$ cat src/rtl/hazard_ctrl.sv
// hazard_ctrl: stall/flush/bubble sequencing, operand forwarding selects and stall counter for a 5-stage core
// Ports: clk/rst_n (sync active-low); ID sources IDRq/IDRs with use flags and IDHalt;
// EX dest EXRd with EXRegWrite/EXMemRead/EXMulStart; MEM dest MEMRd with MEMRegWrite; branch flush.
// Outputs: PCWrite, IFIDWrite, IFIDFlush, IDEXWrite, IDEXBubble, EXMEMBubble (combinational),
// FwdA/FwdB (00 regfile, 01 EX/MEM, 10 MEM/WB), Halted, StallCycles (registered).
module hazard_ctrl #(
  parameter int unsigned MULT_CYCLES = 4
) (
  input  logic        clk,
  input  logic        rst_n,
  input  logic [3:0]  IDRq,
  input  logic [3:0]  IDRs,
  input  logic        IDUsesRq,
  input  logic        IDUsesRs,
  input  logic        IDHalt,
  input  logic [3:0]  EXRd,
  input  logic        EXRegWrite,
  input  logic        EXMemRead,
  input  logic        EXMulStart,
  input  logic [3:0]  MEMRd,
  input  logic        MEMRegWrite,
  input  logic        flush,
  output logic        PCWrite,
  output logic        IFIDWrite,
  output logic        IFIDFlush,
  output logic        IDEXWrite,
  output logic        IDEXBubble,
  output logic        EXMEMBubble,
  output logic [1:0]  FwdA,
  output logic [1:0]  FwdB,
  output logic        Halted,
  output logic [15:0] StallCycles
);
  typedef enum logic [1:0] {S_RUN, S_MULBUSY, S_HALT} state_e;
  state_e state_q, state_d;
  logic [3:0] cnt_q, cnt_d;
  logic [1:0] fwd_a_q, fwd_a_d, fwd_b_q, fwd_b_d;
  logic halted_q, load_use;
  logic [15:0] stall_q;
  assign load_use = EXMemRead && EXRegWrite && EXRd != 4'd0 &&
                    ((IDUsesRq && IDRq == EXRd) || (IDUsesRs && IDRs == EXRd));
  function automatic logic [1:0] fwd_sel(input logic uses, input logic [3:0] src);
    return (!uses || src == 4'd0) ? 2'b00 :
           (EXRegWrite && EXRd == src) ? 2'b01 :
           (MEMRegWrite && MEMRd == src) ? 2'b10 : 2'b00;
  endfunction
  always_ff @(posedge clk) begin
    if (!rst_n) begin
      state_q <= S_RUN;
      cnt_q   <= 4'd0;
    end else begin
      state_q <= state_d;
      cnt_q   <= cnt_d;
    end
  end
  always_comb begin
    state_d = state_q;
    cnt_d   = cnt_q;
    case (state_q)
      S_RUN: begin
        if (!flush && EXMulStart) begin
          state_d = S_MULBUSY;
          cnt_d   = 4'(MULT_CYCLES - 1);
        end else if (!flush && !load_use && IDHalt) begin
          state_d = S_HALT;
        end
      end
      S_MULBUSY: begin
        cnt_d   = cnt_q - 4'd1;
        state_d = (cnt_q <= 4'd1) ? S_RUN : S_MULBUSY;
      end
      default: state_d = S_HALT;
    endcase
  end
  always_comb begin
    PCWrite     = 1'b1;
    IFIDWrite   = 1'b1;
    IFIDFlush   = 1'b0;
    IDEXWrite   = 1'b1;
    IDEXBubble  = 1'b0;
    EXMEMBubble = 1'b0;
    case (state_q)
      S_RUN: begin
        if (flush) begin
          IFIDFlush  = 1'b1;
          IDEXBubble = 1'b1;
        end else if (EXMulStart) begin
          PCWrite     = 1'b0;
          IFIDWrite   = 1'b0;
          IDEXWrite   = 1'b0;
          EXMEMBubble = 1'b1;
        end else if (load_use) begin
          PCWrite    = 1'b0;
          IFIDWrite  = 1'b0;
          IDEXBubble = 1'b1;
        end
      end
      S_MULBUSY: begin
        // last busy cycle (cnt==1) lets the pipeline advance with the op result
        if (cnt_q > 4'd1) begin
          PCWrite     = 1'b0;
          IFIDWrite   = 1'b0;
          IDEXWrite   = 1'b0;
          EXMEMBubble = 1'b1;
        end
      end
      default: begin
        PCWrite    = 1'b0;
        IFIDWrite  = 1'b0;
        IDEXBubble = 1'b1;
      end
    endcase
  end
  // selects follow the ID/EX register: hold on stall, clear on bubble
  always_comb begin
    fwd_a_d = !IDEXWrite ? fwd_a_q : IDEXBubble ? 2'b00 : fwd_sel(IDUsesRq, IDRq);
    fwd_b_d = !IDEXWrite ? fwd_b_q : IDEXBubble ? 2'b00 : fwd_sel(IDUsesRs, IDRs);
  end
  always_ff @(posedge clk) begin
    if (!rst_n) begin
      fwd_a_q  <= 2'b00;
      fwd_b_q  <= 2'b00;
      halted_q <= 1'b0;
      stall_q  <= 16'd0;
    end else begin
      fwd_a_q  <= fwd_a_d;
      fwd_b_q  <= fwd_b_d;
      halted_q <= state_d == S_HALT;
      if (!PCWrite && state_q != S_HALT && stall_q != 16'hFFFF)
        stall_q <= stall_q + 16'd1;
    end
  end
  assign FwdA        = fwd_a_q;
  assign FwdB        = fwd_b_q;
  assign Halted      = halted_q;
  assign StallCycles = stall_q;
endmodule
$ cat config.mk
export PLATFORM = asap7
export DESIGN_NAME = hazard_ctrl
export DESIGN_NICKNAME = d
export VERILOG_FILES = /design/src/rtl/hazard_ctrl.sv
export SDC_FILE = /design/constraint.sdc
export NUM_CORES = 1
export LEC_CHECK = 0
export ABC_CLOCK_PERIOD_IN_PS = 270
export BUFFER_PORTS_ARGS = -buffer_cell BUFx4_ASAP7_75t_R
export CAP_MARGIN = 20
export CORE_MARGIN = 2
export CORE_UTILIZATION = 40
export CORNER = BC
export DETAILED_ROUTE_END_ITERATION = 8
export GPL_TIMING_DRIVEN = 0
export SETUP_SLACK_MARGIN = 40.0
export SYNTH_ARGS = -nofsm -noshare
export SYNTH_HDL_FRONTEND = slang
export SYNTH_SLANG_ARGS = --single-unit
export TNS_END_PERCENT = 30
$ cat constraint.sdc
# times in ps, capacitances in fF
create_clock -name clk -period 270 [get_ports clk]
set_input_delay 0 -clock clk [delete_from_list [all_inputs] [get_ports clk]]
set_output_delay 0 -clock clk [all_outputs]
set_load 0.5 [all_outputs]
=== After elaboration in Yosys (flattened, before gate mapping) ===
Cells that the tools add are included.

* Add/subtract/negate cells: 2
* Magnitude comparators: 2
* Equal/unequal tests: 11
* Multiplexer cells: 32
* Reduce and logical (&&, ||, !) cells: 28

{| class="wikitable"
|+ Operators by type and width
! operator !! number
|-
| $eq 4x4->1 || 6
|-
| $mux 2 || 10
|-
| $add 16x1->16 const B || 1
|-
| $ne 16x16->1 const B || 1
|-
| $mux 1 || 15
|-
| $logic_and 1x1->1 || 14
|-
| $logic_not 4->1 || 2
|-
| $pmux 1 s2 || 4
|-
| $pmux 4 s2 || 1
|-
| $logic_not 1->1 || 5
|-
| $gt 4x1->1 const B || 1
|-
| $le 4x1->1 const B || 1
|-
| $mux 4 || 1
|-
| $ne 2x2->1 const B || 2
|-
| $pmux 2 s2 || 1
|-
| $reduce_bool 4->1 || 1
|-
| $sub 4x1->4 const B || 1
|-
| $logic_or 1x1->1 || 3
|-
| $eq 2x1->1 const B || 1
|-
| $eq 2x2->1 const B || 1
|-
| $logic_not 2->1 || 1
|-
| $reduce_and 2->1 || 1
|-
| $reduce_bool 2->1 || 1
|}

* Flip-flop bits (word level): 27
* Input bits: 26
* Logic and storage cells: 81

=== Longest topological paths before layout ===
Gate-level depths: netlist of the first run.

* Depth in word-level cells: 11
* Depth in mapped cells: 8
* Depth with buffers taken out: 6

=== Worst setup path after synthesis of the first run ===
Ideal clock, no wire load.

* Path kind: reg-to-reg
* From: reg stall_q[3], in the netlist StallCycles[3]
* To: reg stall_q[8], in the netlist StallCycles[8]
* Setup time: 15.2 ps
* Data arrival time: 188.7 ps
* Data required time: 254.8 ps
* Slack: 66.1 ps
* Cell stages (with the launch flop): 8
* Buffers on the path: 2
* Clock period less this slack: 203.9 ps
* Path through: DFFHQNx1 OR5x1 BUFx6f NOR3x2 AOI211x1 BUFx6f NAND3x1 AND3x2

* Longest elaborated chain between the ends: 2
* Elaborated cells between the ends (all ways): 3

{| class="wikitable"
|+ Ends and longest elaborated chain
! element !! line !! source
|-
| start, declared || 39 || <nowiki>logic [15:0] stall_q;</nowiki>
|-
| start signal, assigned || 130 || <nowiki>stall_q <= stall_q + 16'd1;</nowiki>
|-
| branches (longest 2 deep; another with $add 16x1->16) || -- ||
|}

Several ways; the timed one is not identified.
A chain may end at the register's enable or synchronous reset.

=== Worst setup path after layout of the first run ===
Ends and elaborated chain as after synthesis.

==> impl_metrics.ini, run 1 <==
[run_status]
outcome = finished, final reports clean

[floorplanning]
io_pins = 53
core_um2 = 67.8
start_util_pct = 42.1
num_rows = 30
die_w_um = 12.4
dieArea_um2 = 155
die_y_um = 12.4

[global_routing]
grt_pass1_vias = 2270
grt_max_degree = 15
grt_overflow_total = 0
busiest_layer = M2
grtUsageTotal_pct = 5.43
use_m4_pct = 2.28
grt_pass1_wl_mm = 1.10
grt_use_m2_pct = 11.6
use_m3_pct = 11.1

[cells_and_area]
area_growth_pct = 27.9
fill_cells = 385
layout.cells.most_common_list = BUFx4 (51), INVx1 (28), DFFHQNx1 (26), XNOR2x2 (16), BUFx2 (15)
layout.nets = 313
n_antenna_cell = 0
layout_commonest_cell = BUFx4
drive_gt1_share_pct = 47.6
post-route-cell-area_um2 = 36.5

[synthesis]
synth_warnings = 1
netlist_top_cells_area = DFFHQNx1 (27%), XNOR2x2 (9.0%), AO31x2 (8.2%)
netlist.area_leader.share_pct = 26.6
synth_top_cell_by_area = DFFHQNx1
synth_cells = 224
postSynthAreaPerCell_um2 = 0.127
synth_area_um2 = 28.5
syn-num-nets = 250
ys_seq_area_share_pct = 26.6
netlist-cell-type-count = 34
synth-seq-cells = 26

[timing]
fin_crit_ps = 221
setup_tns_ps = 0
rsz0062_at_grt = false
fin_skew_ps = 3.18
hold_viol_final = 0
finalCritPeriodShare_pct = 81.8
fmax_mhz = 4530
setup_violations = 0
slew_viol_final = 0
layout_setup_ws_ps = 49.2
slew_headroom_pct = 83.3
tightest_slew_ps = 53.4
holdWs_ps = 1.53

[placed_design]
portBuffers = 51
place_congestion = 0.552
dpl-instance-area_um2 = 35.5
pre_cts_ws_ps = 53.2
hpwl_um = 551

[clocking]
insertion_delay_ps = 38
clk_pin_slew_ps = 34
htree_levels = 1
cts_buffers = 3
clock_path_buffers = 2
numClockSinks = 26
root_buffer = BUFx2
cts_tree = built

[critical_path]
cp_cell_sequence = OR5x1, BUFx6f, NOR3x2, AOI211x1, BUFx6f, NAND3x1, AND3x2
cp.arrival_ps = 251
regToRegStartpoint = StallCycles[3]
crit_required_ps = 300
r2r_slack_ps = 49
crit_top_cell = BUFx6f
critPathLaunchType = register
cpMaxStageDelayCell = DFFHQNx1
crit_path_max_fanout = 10
endpoint_kind = register
critPathKind = reg2reg
slowest_delay_ps = 49
r2r_cells = 7
reg2reg_to = StallCycles[8]

[detailed_routing]
wl_per_cell_um = 2.00
firstDrtPassIters = 2
via_count = 2355
drt_iter0_markers = 37
via_per_inst = 6.81
drt_wl_total_um = 691
drc_errors = 0
ant_nets = 0

[power_and_ir_drop]
leakagePower_nw = 24.0
powerDensity_mw_per_mm2 = 9590
ir_worst_vdd_uv = 2500
p_total_mw = 0.350

[min_path]
whs_path_depth = 4
min_from = rst_n
hold_end = cnt_q[3]
hold_path.class = in2reg

[job]
cap_violations = 0
## worst max path at each step
stage / cells after the start / startpoint / to / slack, ps
final: 7 / StallCycles[3] / StallCycles[8] / 49
after detailed placement: 7 / StallCycles[3] / StallCycles[8] / 53
after floorplan: 7 / StallCycles[3] / StallCycles[8] / 66
after global routing: 8 / state_q[0] / PCWrite / 42
after CTS: 8 / state_q[0] / PCWrite / 49
after global placement: 7 / StallCycles[3] / StallCycles[8] / 53
## critical path: cells and delay by family (launching register included)
family	cells	cell delay, ps
buffers and inverters	2	44
flip-flops	1	49
AND/OR/NAND/NOR	4	88
AO/OA/AOI/OAI	1	28
## flip-flops by register name, summed over array words and instances, names as in the netlist
| register | flops |
|---|---|
| cnt_q | 4 |
| FwdB | 2 |
| state_q | 2 |
| FwdA | 2 |
| StallCycles | 16 |
## metal layers
metal	wire, µm	up-vias	share of wire [%]
M6	0	0	0
M4	62	33	9.0
M2	268	1258	39
M3	329	130	48
M5	30	0	4.3
M7	0	-	0
M1	-	934	-
## cell usage after synthesis
cell type / count
AO21x2: 1
AND2x2: 10
AO21x1: 7
OR5x1: 6
NAND3x1: 3
DFFHQNx1: 26
AOI211x1: 1
XNOR2x2: 16
NOR2x1: 8
OA31x2: 1
OAI21x1: 1
AO211x2: 1
AND3x1: 14
OR3x1: 7
AND5x1: 2
BUFx6f: 2
OA211x2: 7
AND3x2: 3
AO221x1: 2
NOR3x2: 1
NAND2x1: 10
OR4x1: 12
AO32x1: 5
AOI221x1: 2
OR4x2: 1
AO31x2: 10
AOI21x1: 4
BUFx2: 7
INVx2: 2
INVx1: 29
AND4x1: 12
OR2x2: 5
BUFx3: 4
OA21x2: 2
## layout make-up
| cell class | count | area [µm²] | share of cell area, % |
|---|---|---|---|
| multi-input cells | 154 | 18.4 | 50.5 |
| inverters | 31 | 1.41 | 3.87 |
| well taps | 60 | 1.75 | 4.79 |
| clock buffers | 4 | 0.335 | 0.918 |
| repair buffers | 58 | 5.74 | 15.7 |
| plain buffers | 13 | 1.27 | 3.47 |
| flip-flops and latches | 26 | 7.58 | 20.8 |
## through the flow
stage                     util, %  instances
after floorplan                 -        224
after detailed placement     52.4        335
after global routing         53.9        346
after global placement       52.4        335
after CTS                    53.8        345
final                        53.9        346
## logic make-up after synthesis
group,Yosys count,share of synthesized area [%]
buffers and inverters,44,8.89
AO/OA/AOI/OAI,44,23.0
flip-flops,26,26.6
AND/OR/NAND/NOR,94,32.6
XOR/XNOR,16,8.99
## power by group
group | switching [mW] | leakage [nW] | internal (mW)
Combinational | 0.0576 | 19.5 | 0.0653
Clock | 0.0469 | 0.217 | 0.0242
Sequential | 0.00536 | 4.27 | 0.151
## what timing repair did
action                     4_1_cts  5_1_grt
hold buffers                     4        1
setup endpoints to repair        2        0
hold endpoints to repair        10        1
setup buffers                    2        0
gates resized for setup          5        0
Note: power is estimated with default switching activity, not from simulation.
==> run 2, diff against run 1 <==
- ABC_AREA: default -> 1
- ABC_CLOCK_PERIOD_IN_PS: 270 -> 225
- clock period: 270 -> 225 ps (I/O delays scaled with it)
==> run 2 against run 1 <==
Net effect: wire length shrank 8.5%; sequential cell count is the same; utilization grew 3.9 points; first-iteration DRC count shrank 30%; global-route usage shrank 0.58 points; total power grew 28%; die area grew 3.2%; final cell count grew 15%; clock power grew 9.8%; sequential share of layout area shrank 2.4 points; synthesized cell count grew 6.7%; critical endpoint is now PCWrite; largest cell class unchanged; largest power group unchanged.
==> impl_metrics.ini, run 2 <==
[clocking]
insertion_delay_ps = 39
clock_path_buffers = 2
root_buffer = BUFx2
htree_levels = 1
clk_pin_slew_ps = 36
cts_tree = built
numClockSinks = 26
cts_buffers = 3

[detailed_routing]
firstDrtPassIters = 3
drt_iter0_markers = 26
drt_wl_total_um = 632
via_count = 2249
wl_per_cell_um = 1.59
drc_errors = 0
via_per_inst = 5.65
ant_nets = 0

[critical_path]
r2r_cells = 10
regToRegStartpoint = state_q[1]
crit_required_ps = 225
cp-endpoint = PCWrite
crit_top_cell = BUFx6f
crit_path_max_fanout = 5
cp.arrival_ps = 204
critPathLaunchType = register
cp_cell_sequence = INVx6, NOR2x2, AND4x2, NOR2x1, OAI21x1, BUFx6f, BUFx6f, BUFx6f
r2r_slack_ps = 26
critPathKind = reg2out
slowest_delay_ps = 54
endpoint_kind = output pin
cpMaxStageDelayCell = DFFHQNx2
reg2reg_to = StallCycles[8]
crit_start = state_q[1]

[synthesis]
synth_top_cells_by_count = INVx1 (34), DFFHQNx1 (26), XOR2x2 (23), NAND2x1 (22), OAI21x1 (22)
ys_async_sr_fraction_pct = 0
postSynthAreaPerCell_um2 = 0.125
synth_cells = 239
synth_area_um2 = 29.9
synth_most_common_cell = INVx1
netlist_top_cells_area = DFFHQNx1 (25%), XOR2x2 (12%), OAI21x1 (8.6%)
synth-seq-cells = 26
synth_warnings = 1
netlist.area_leader.share_pct = 25.3
ys_seq_area_share_pct = 25.3
syn-num-nets = 265
synth_top_cell_by_area = DFFHQNx1
netlist-cell-type-count = 33
synthFlopType = DFFHQNx1

[global_routing]
grt_pass1_wl_mm = 1.05
use_m3_pct = 9.54
grt_max_degree = 16
use_m4_pct = 2.12
grtUsageTotal_pct = 4.85
busiest_layer = M2
grt_overflow_total = 0
grt_pass1_vias = 2188
grt_use_m2_pct = 10.5

[timing]
holdWs_ps = 1.12
fin_crit_ps = 204
fin_skew_ps = 4.72
hold_viol_final = 0
setup_violations = 0
tightest_slew_ps = 47.3
slew_headroom_pct = 85.2
rsz0062_at_grt = true
fmax_mhz = 4910
finalCritPeriodShare_pct = 90.6
slew_viol_final = 0

[floorplanning]
io_pins = 53
start_util_pct = 41.6
die_w_um = 12.6
dieArea_um2 = 160
num_rows = 31
core_um2 = 71.9
die_y_um = 12.6

[min_path]
min_from = rst_n
hold_path.class = in2reg

[cells_and_area]
layout.nets = 363
n_antenna_cell = 0
layout.cells.most_common_list = BUFx4 (51), INVx1 (33), BUFx3 (28), DFFHQNx1 (23), XOR2x2 (23)
largest_register_ff_count = 16
drive_gt1_share_pct = 52.1
area_growth_pct = 38.8
utilization_pct = 57.8
layout_commonest_cell = BUFx4

[power_and_ir_drop]
leakagePower_nw = 29.0
p_total_mw = 0.449
ir_worst_vdd_uv = 3150
powerDensity_mw_per_mm2 = 10800

[placed_design]
hpwl_um = 506
portBuffers = 52
place_congestion = 0.529

[run_status]
outcome = finished, final reports clean

[job]
cap_violations = 0
==> run 2: repair_timing <==
item / CTS / global route
endpoints found under the hold margin: 8 / 0
pin swaps: 6 / 7
gates cloned: 0 / 0
resized for setup: 16 / 6
setup buffers: 20 / 9
hold buffers: 12 / 0
setup endpoints to repair: 26 / 25
==> run 2: worst min-delay path by stage <==
stage | endpoint | slack [ps] | cells past startpoint
5_1_grt | cnt_q[2] | 0.4 | 4
3_3_place_gp | cnt_q[2] | 21 | 2
4_1_cts | cnt_q[2] | 0.3 | 4
2_1_floorplan | cnt_q[2] | 0.2 | 1
3_5_place_dp | cnt_q[2] | 20 | 2
6_report | cnt_q[2] | 1 | 4
==> run 2: stage by stage <==
stage / setup slack (ps) / cells / cell area (µm²) / TNS, ps
6_report: 21.2 / 398 / 41.5 / 0
5_1_grt: 14.2 / 398 / 41.5 / 0
4_1_cts: 22.2 / 389 / 40.4 / 0
3_5_place_dp: -21.1 / 353 / 37.0 / -202
3_3_place_gp: -20.6 / 353 / 37.0 / -198
2_1_floorplan: -1.77 / 239 / 29.9 / -15.8
==> run 2: logic make-up (layout without fill, tap and decap cells) <==
group	after synthesis	count (layout)	share of synthesized area (%)
buffers and inverters	49	146	9.60
flip-flops	26	26	25.3
AO/OA/AOI/OAI	56	56	21.3
AND/OR/NAND/NOR	84	84	30.8
XOR/XNOR	24	24	12.9
==> run 2: report_power, final <==
group | total (mW) | internal [mW] | switching [mW]
clock | 0.0781 | 0.0211 | 0.0571
sequential | 0.188 | 0.182 | 0.00666
combinational | 0.183 | 0.0967 | 0.0858
total | 0.449 | 0.299 | 0.150
==> run 2: area by class of cell <==
cell class,instances,area (µm²)
fillers,416,30.3
multi-input cells,164,19.8
clock inverters,1,0.0729
repair buffers,93,8.92
well taps,62,1.81
plain buffers,6,0.816
flip-flops and latches,26,7.63
clock buffers,3,0.219
inverters,43,2.23
==> run 2: layer usage <==
| metal | vias to the layer above | part of all wire [%] | wire length [µm] |
|---|---|---|---|
| M3 | 85 | 48 | 301 |
| M2 | 1187 | 40 | 255 |
| M6 | 0 | 0 | 0 |
| M7 | - | 0 | 0 |
| M4 | 22 | 8.7 | 55 |
| M5 | 0 | 3.0 | 19 |
| M1 | 955 | - | - |
==> run 2: critical path: cells and delay by family (launching register included) <==
kind	cells	cell delay (ps)
simple gates	3	48
buf+inv	4	49
flops	1	54
compound gates	1	11
==> run 3, diff against run 2 <==
- BUFFER_PORTS_ARGS: -buffer_cell BUFx4_ASAP7_75t_R -> -buffer_cell BUFx2_ASAP7_75t_R
==> run 3 against run 2 <==
Net effect: via count is 0.80% lower; design area is 3.1% lower; wire length is 2.1% lower; worst hold slack better by 1.3 ps; fmax is 2.6% higher; clock-buffer cell count stayed put; die area stayed put.
==> impl_metrics.ini, run 3 (same netlist as run 2, synthesis figures left out) <==
[run_status]
outcome = finished, final reports clean

[floorplanning]
dieArea_um2 = 160
start_util_pct = 41.6
io_pins = 53
die_w_um = 12.6
core_um2 = 71.9
die_y_um = 12.6
num_rows = 31

[cells_and_area]
area_growth_pct = 34.6
layout.nets = 366
largest_register_ff_count = 16
layout.cells.most_common_list = BUFx2 (70), INVx1 (33), DFFHQNx1 (23), XOR2x2 (23), BUFx3 (23)
stdcell_count = 401
drive_gt1_share_pct = 51.0
layout_commonest_cell = BUFx2
n_antenna_cell = 0

[timing]
fmax_mhz = 5040
fin_crit_ps = 199
rsz0062_at_grt = true
fin_skew_ps = 4.88
hold_viol_final = 0
finalCritPeriodShare_pct = 88.2
tightest_slew_ps = 45.4
setup_tns_ps = 0
setup_violations = 0
slew_headroom_pct = 85.8
slew_viol_final = 0

[detailed_routing]
drt_iter0_markers = 36
wl_per_cell_um = 1.54
wl_m3_um = 290
via_per_inst = 5.56
drc_errors = 0
ant_nets = 0
firstDrtPassIters = 2
drt_wl_total_um = 619
wl_m4_um = 51
m2_length_um = 257
via_count = 2231

[critical_path]
crit_top_cell = BUFx6f
endpoint_kind = output pin
r2r_cells = 9
critPathKind = reg2out
r2r_slack_ps = 28
slowest_delay_ps = 54
crit_path_max_fanout = 4
cpMaxStageDelayCell = DFFHQNx2
critPathLaunchType = register
regToRegStartpoint = StallCycles[0]
cp.arrival_ps = 199
crit_required_ps = 225
cp_cell_sequence = INVx6, NOR2x2, AND4x1, NOR2x1, OAI21x1, BUFx6f, BUFx6f, BUFx6f
crit_start = state_q[1]

[placed_design]
placed_cells = 353
place_congestion = 0.532
hpwl_um = 489
portBuffers = 52

[min_path]
hold_path.class = in2reg
whs_path_depth = 5
min_from = EXMulStart

[global_routing]
grt_max_degree = 16
grt_pass1_vias = 2205
grtUsageTotal_pct = 4.76
grt_overflow_total = 0
grt_pass1_wl_mm = 1.03

[clocking]
root_buffer = BUFx2
htree_levels = 1
insertion_delay_ps = 39
cts_tree = built
numClockSinks = 26
clk_pin_slew_ps = 36
cts_buffers = 3
clock_path_buffers = 2

[job]
cap_violations = 0

[power_and_ir_drop]
ir_worst_vdd_uv = 3000
powerDensity_mw_per_mm2 = 11000
leakagePower_nw = 27.3
run 3: cell count changes in the layout (fill, tap and decap cells not counted):
cell,change
BUFx4,-50
NAND2x1,+4
NAND2x2,-4
BUFx3,-5
AND4x1,+1
AND4x2,-1
BUFx2,+54
BUFx6f,+4
run 3: path summary, 6_finish.rpt:
path	end
setup / recovery	PCWrite
hold reg to reg	StallCycles[15]
hold / removal	cnt_q[0]
setup reg to reg	StallCycles[10]
run 3: area by class of cell:
| class | instances | area, µm² |
|---|---|---|
| Multi-Input combinational cell | 164 | 19.6 |
| Buffer | 6 | 0.875 |
| Inverter | 43 | 2.23 |
| Timing Repair Buffer | 96 | 7.84 |
| Clock inverter | 1 | 0.0729 |
| Sequential cell | 26 | 7.63 |
| Fill cell | 413 | 31.6 |
| Tap cell | 62 | 1.81 |
| Clock buffer | 3 | 0.219 |
run 3: power by group:
part	switching [mW]	leakage, nW	internal [mW]
Sequential	0.00663	4.40	0.182
Clock	0.0569	0.179	0.0211
Combinational	0.0848	22.7	0.0902
run 3: what timing repair did:
action / 4_1_cts / 5_1_grt
hold endpoints to repair: 8 / 0
setup buffers: 25 / 2
gates resized for setup: 18 / 7
endpoints found under the setup margin: 26 / 25
hold buffers: 16 / 0
gates cloned: 1 / 0
pin swaps: 10 / 8
run 3: worst max-delay path: cells and delay by family, from the launching register on:
| kind | cells | cell delay, ps |
|---|---|---|
| flip-flops | 1 | 54 |
| buffers and inverters | 4 | 47 |
| AND/OR/NAND/NOR | 3 | 46 |
| AO/OA/AOI/OAI | 1 | 11 |
run 3: per-stage QoR:
step           hold WS, ps  instance area (µm²)  total power [mW]  setup slack [ps]  util, %
3_3_place_gp          17.4                 35.5             0.329             -19.8     49.4
4_1_cts               1.80                 39.9             0.439              22.9     55.5
3_5_place_dp          17.4                 35.5             0.329             -20.0     49.4
5_1_grt              0.111                 40.3             0.457              16.7     56.0
6_report              2.46                 40.3             0.441              26.5     56.0
2_1_floorplan        0.233                 29.9             0.296             -1.77        -
run 3: per-layer routing:
metal  vias up  part of all wire (%)  global-route usage, %
M7           -                     0                      0
M6           0                     0                      0
M5           0                   3.2                   1.43
M4          20                   8.2                   2.20
M3          73                    47                   9.39
M2        1179                    42                   10.2
M1         959                     -                      -
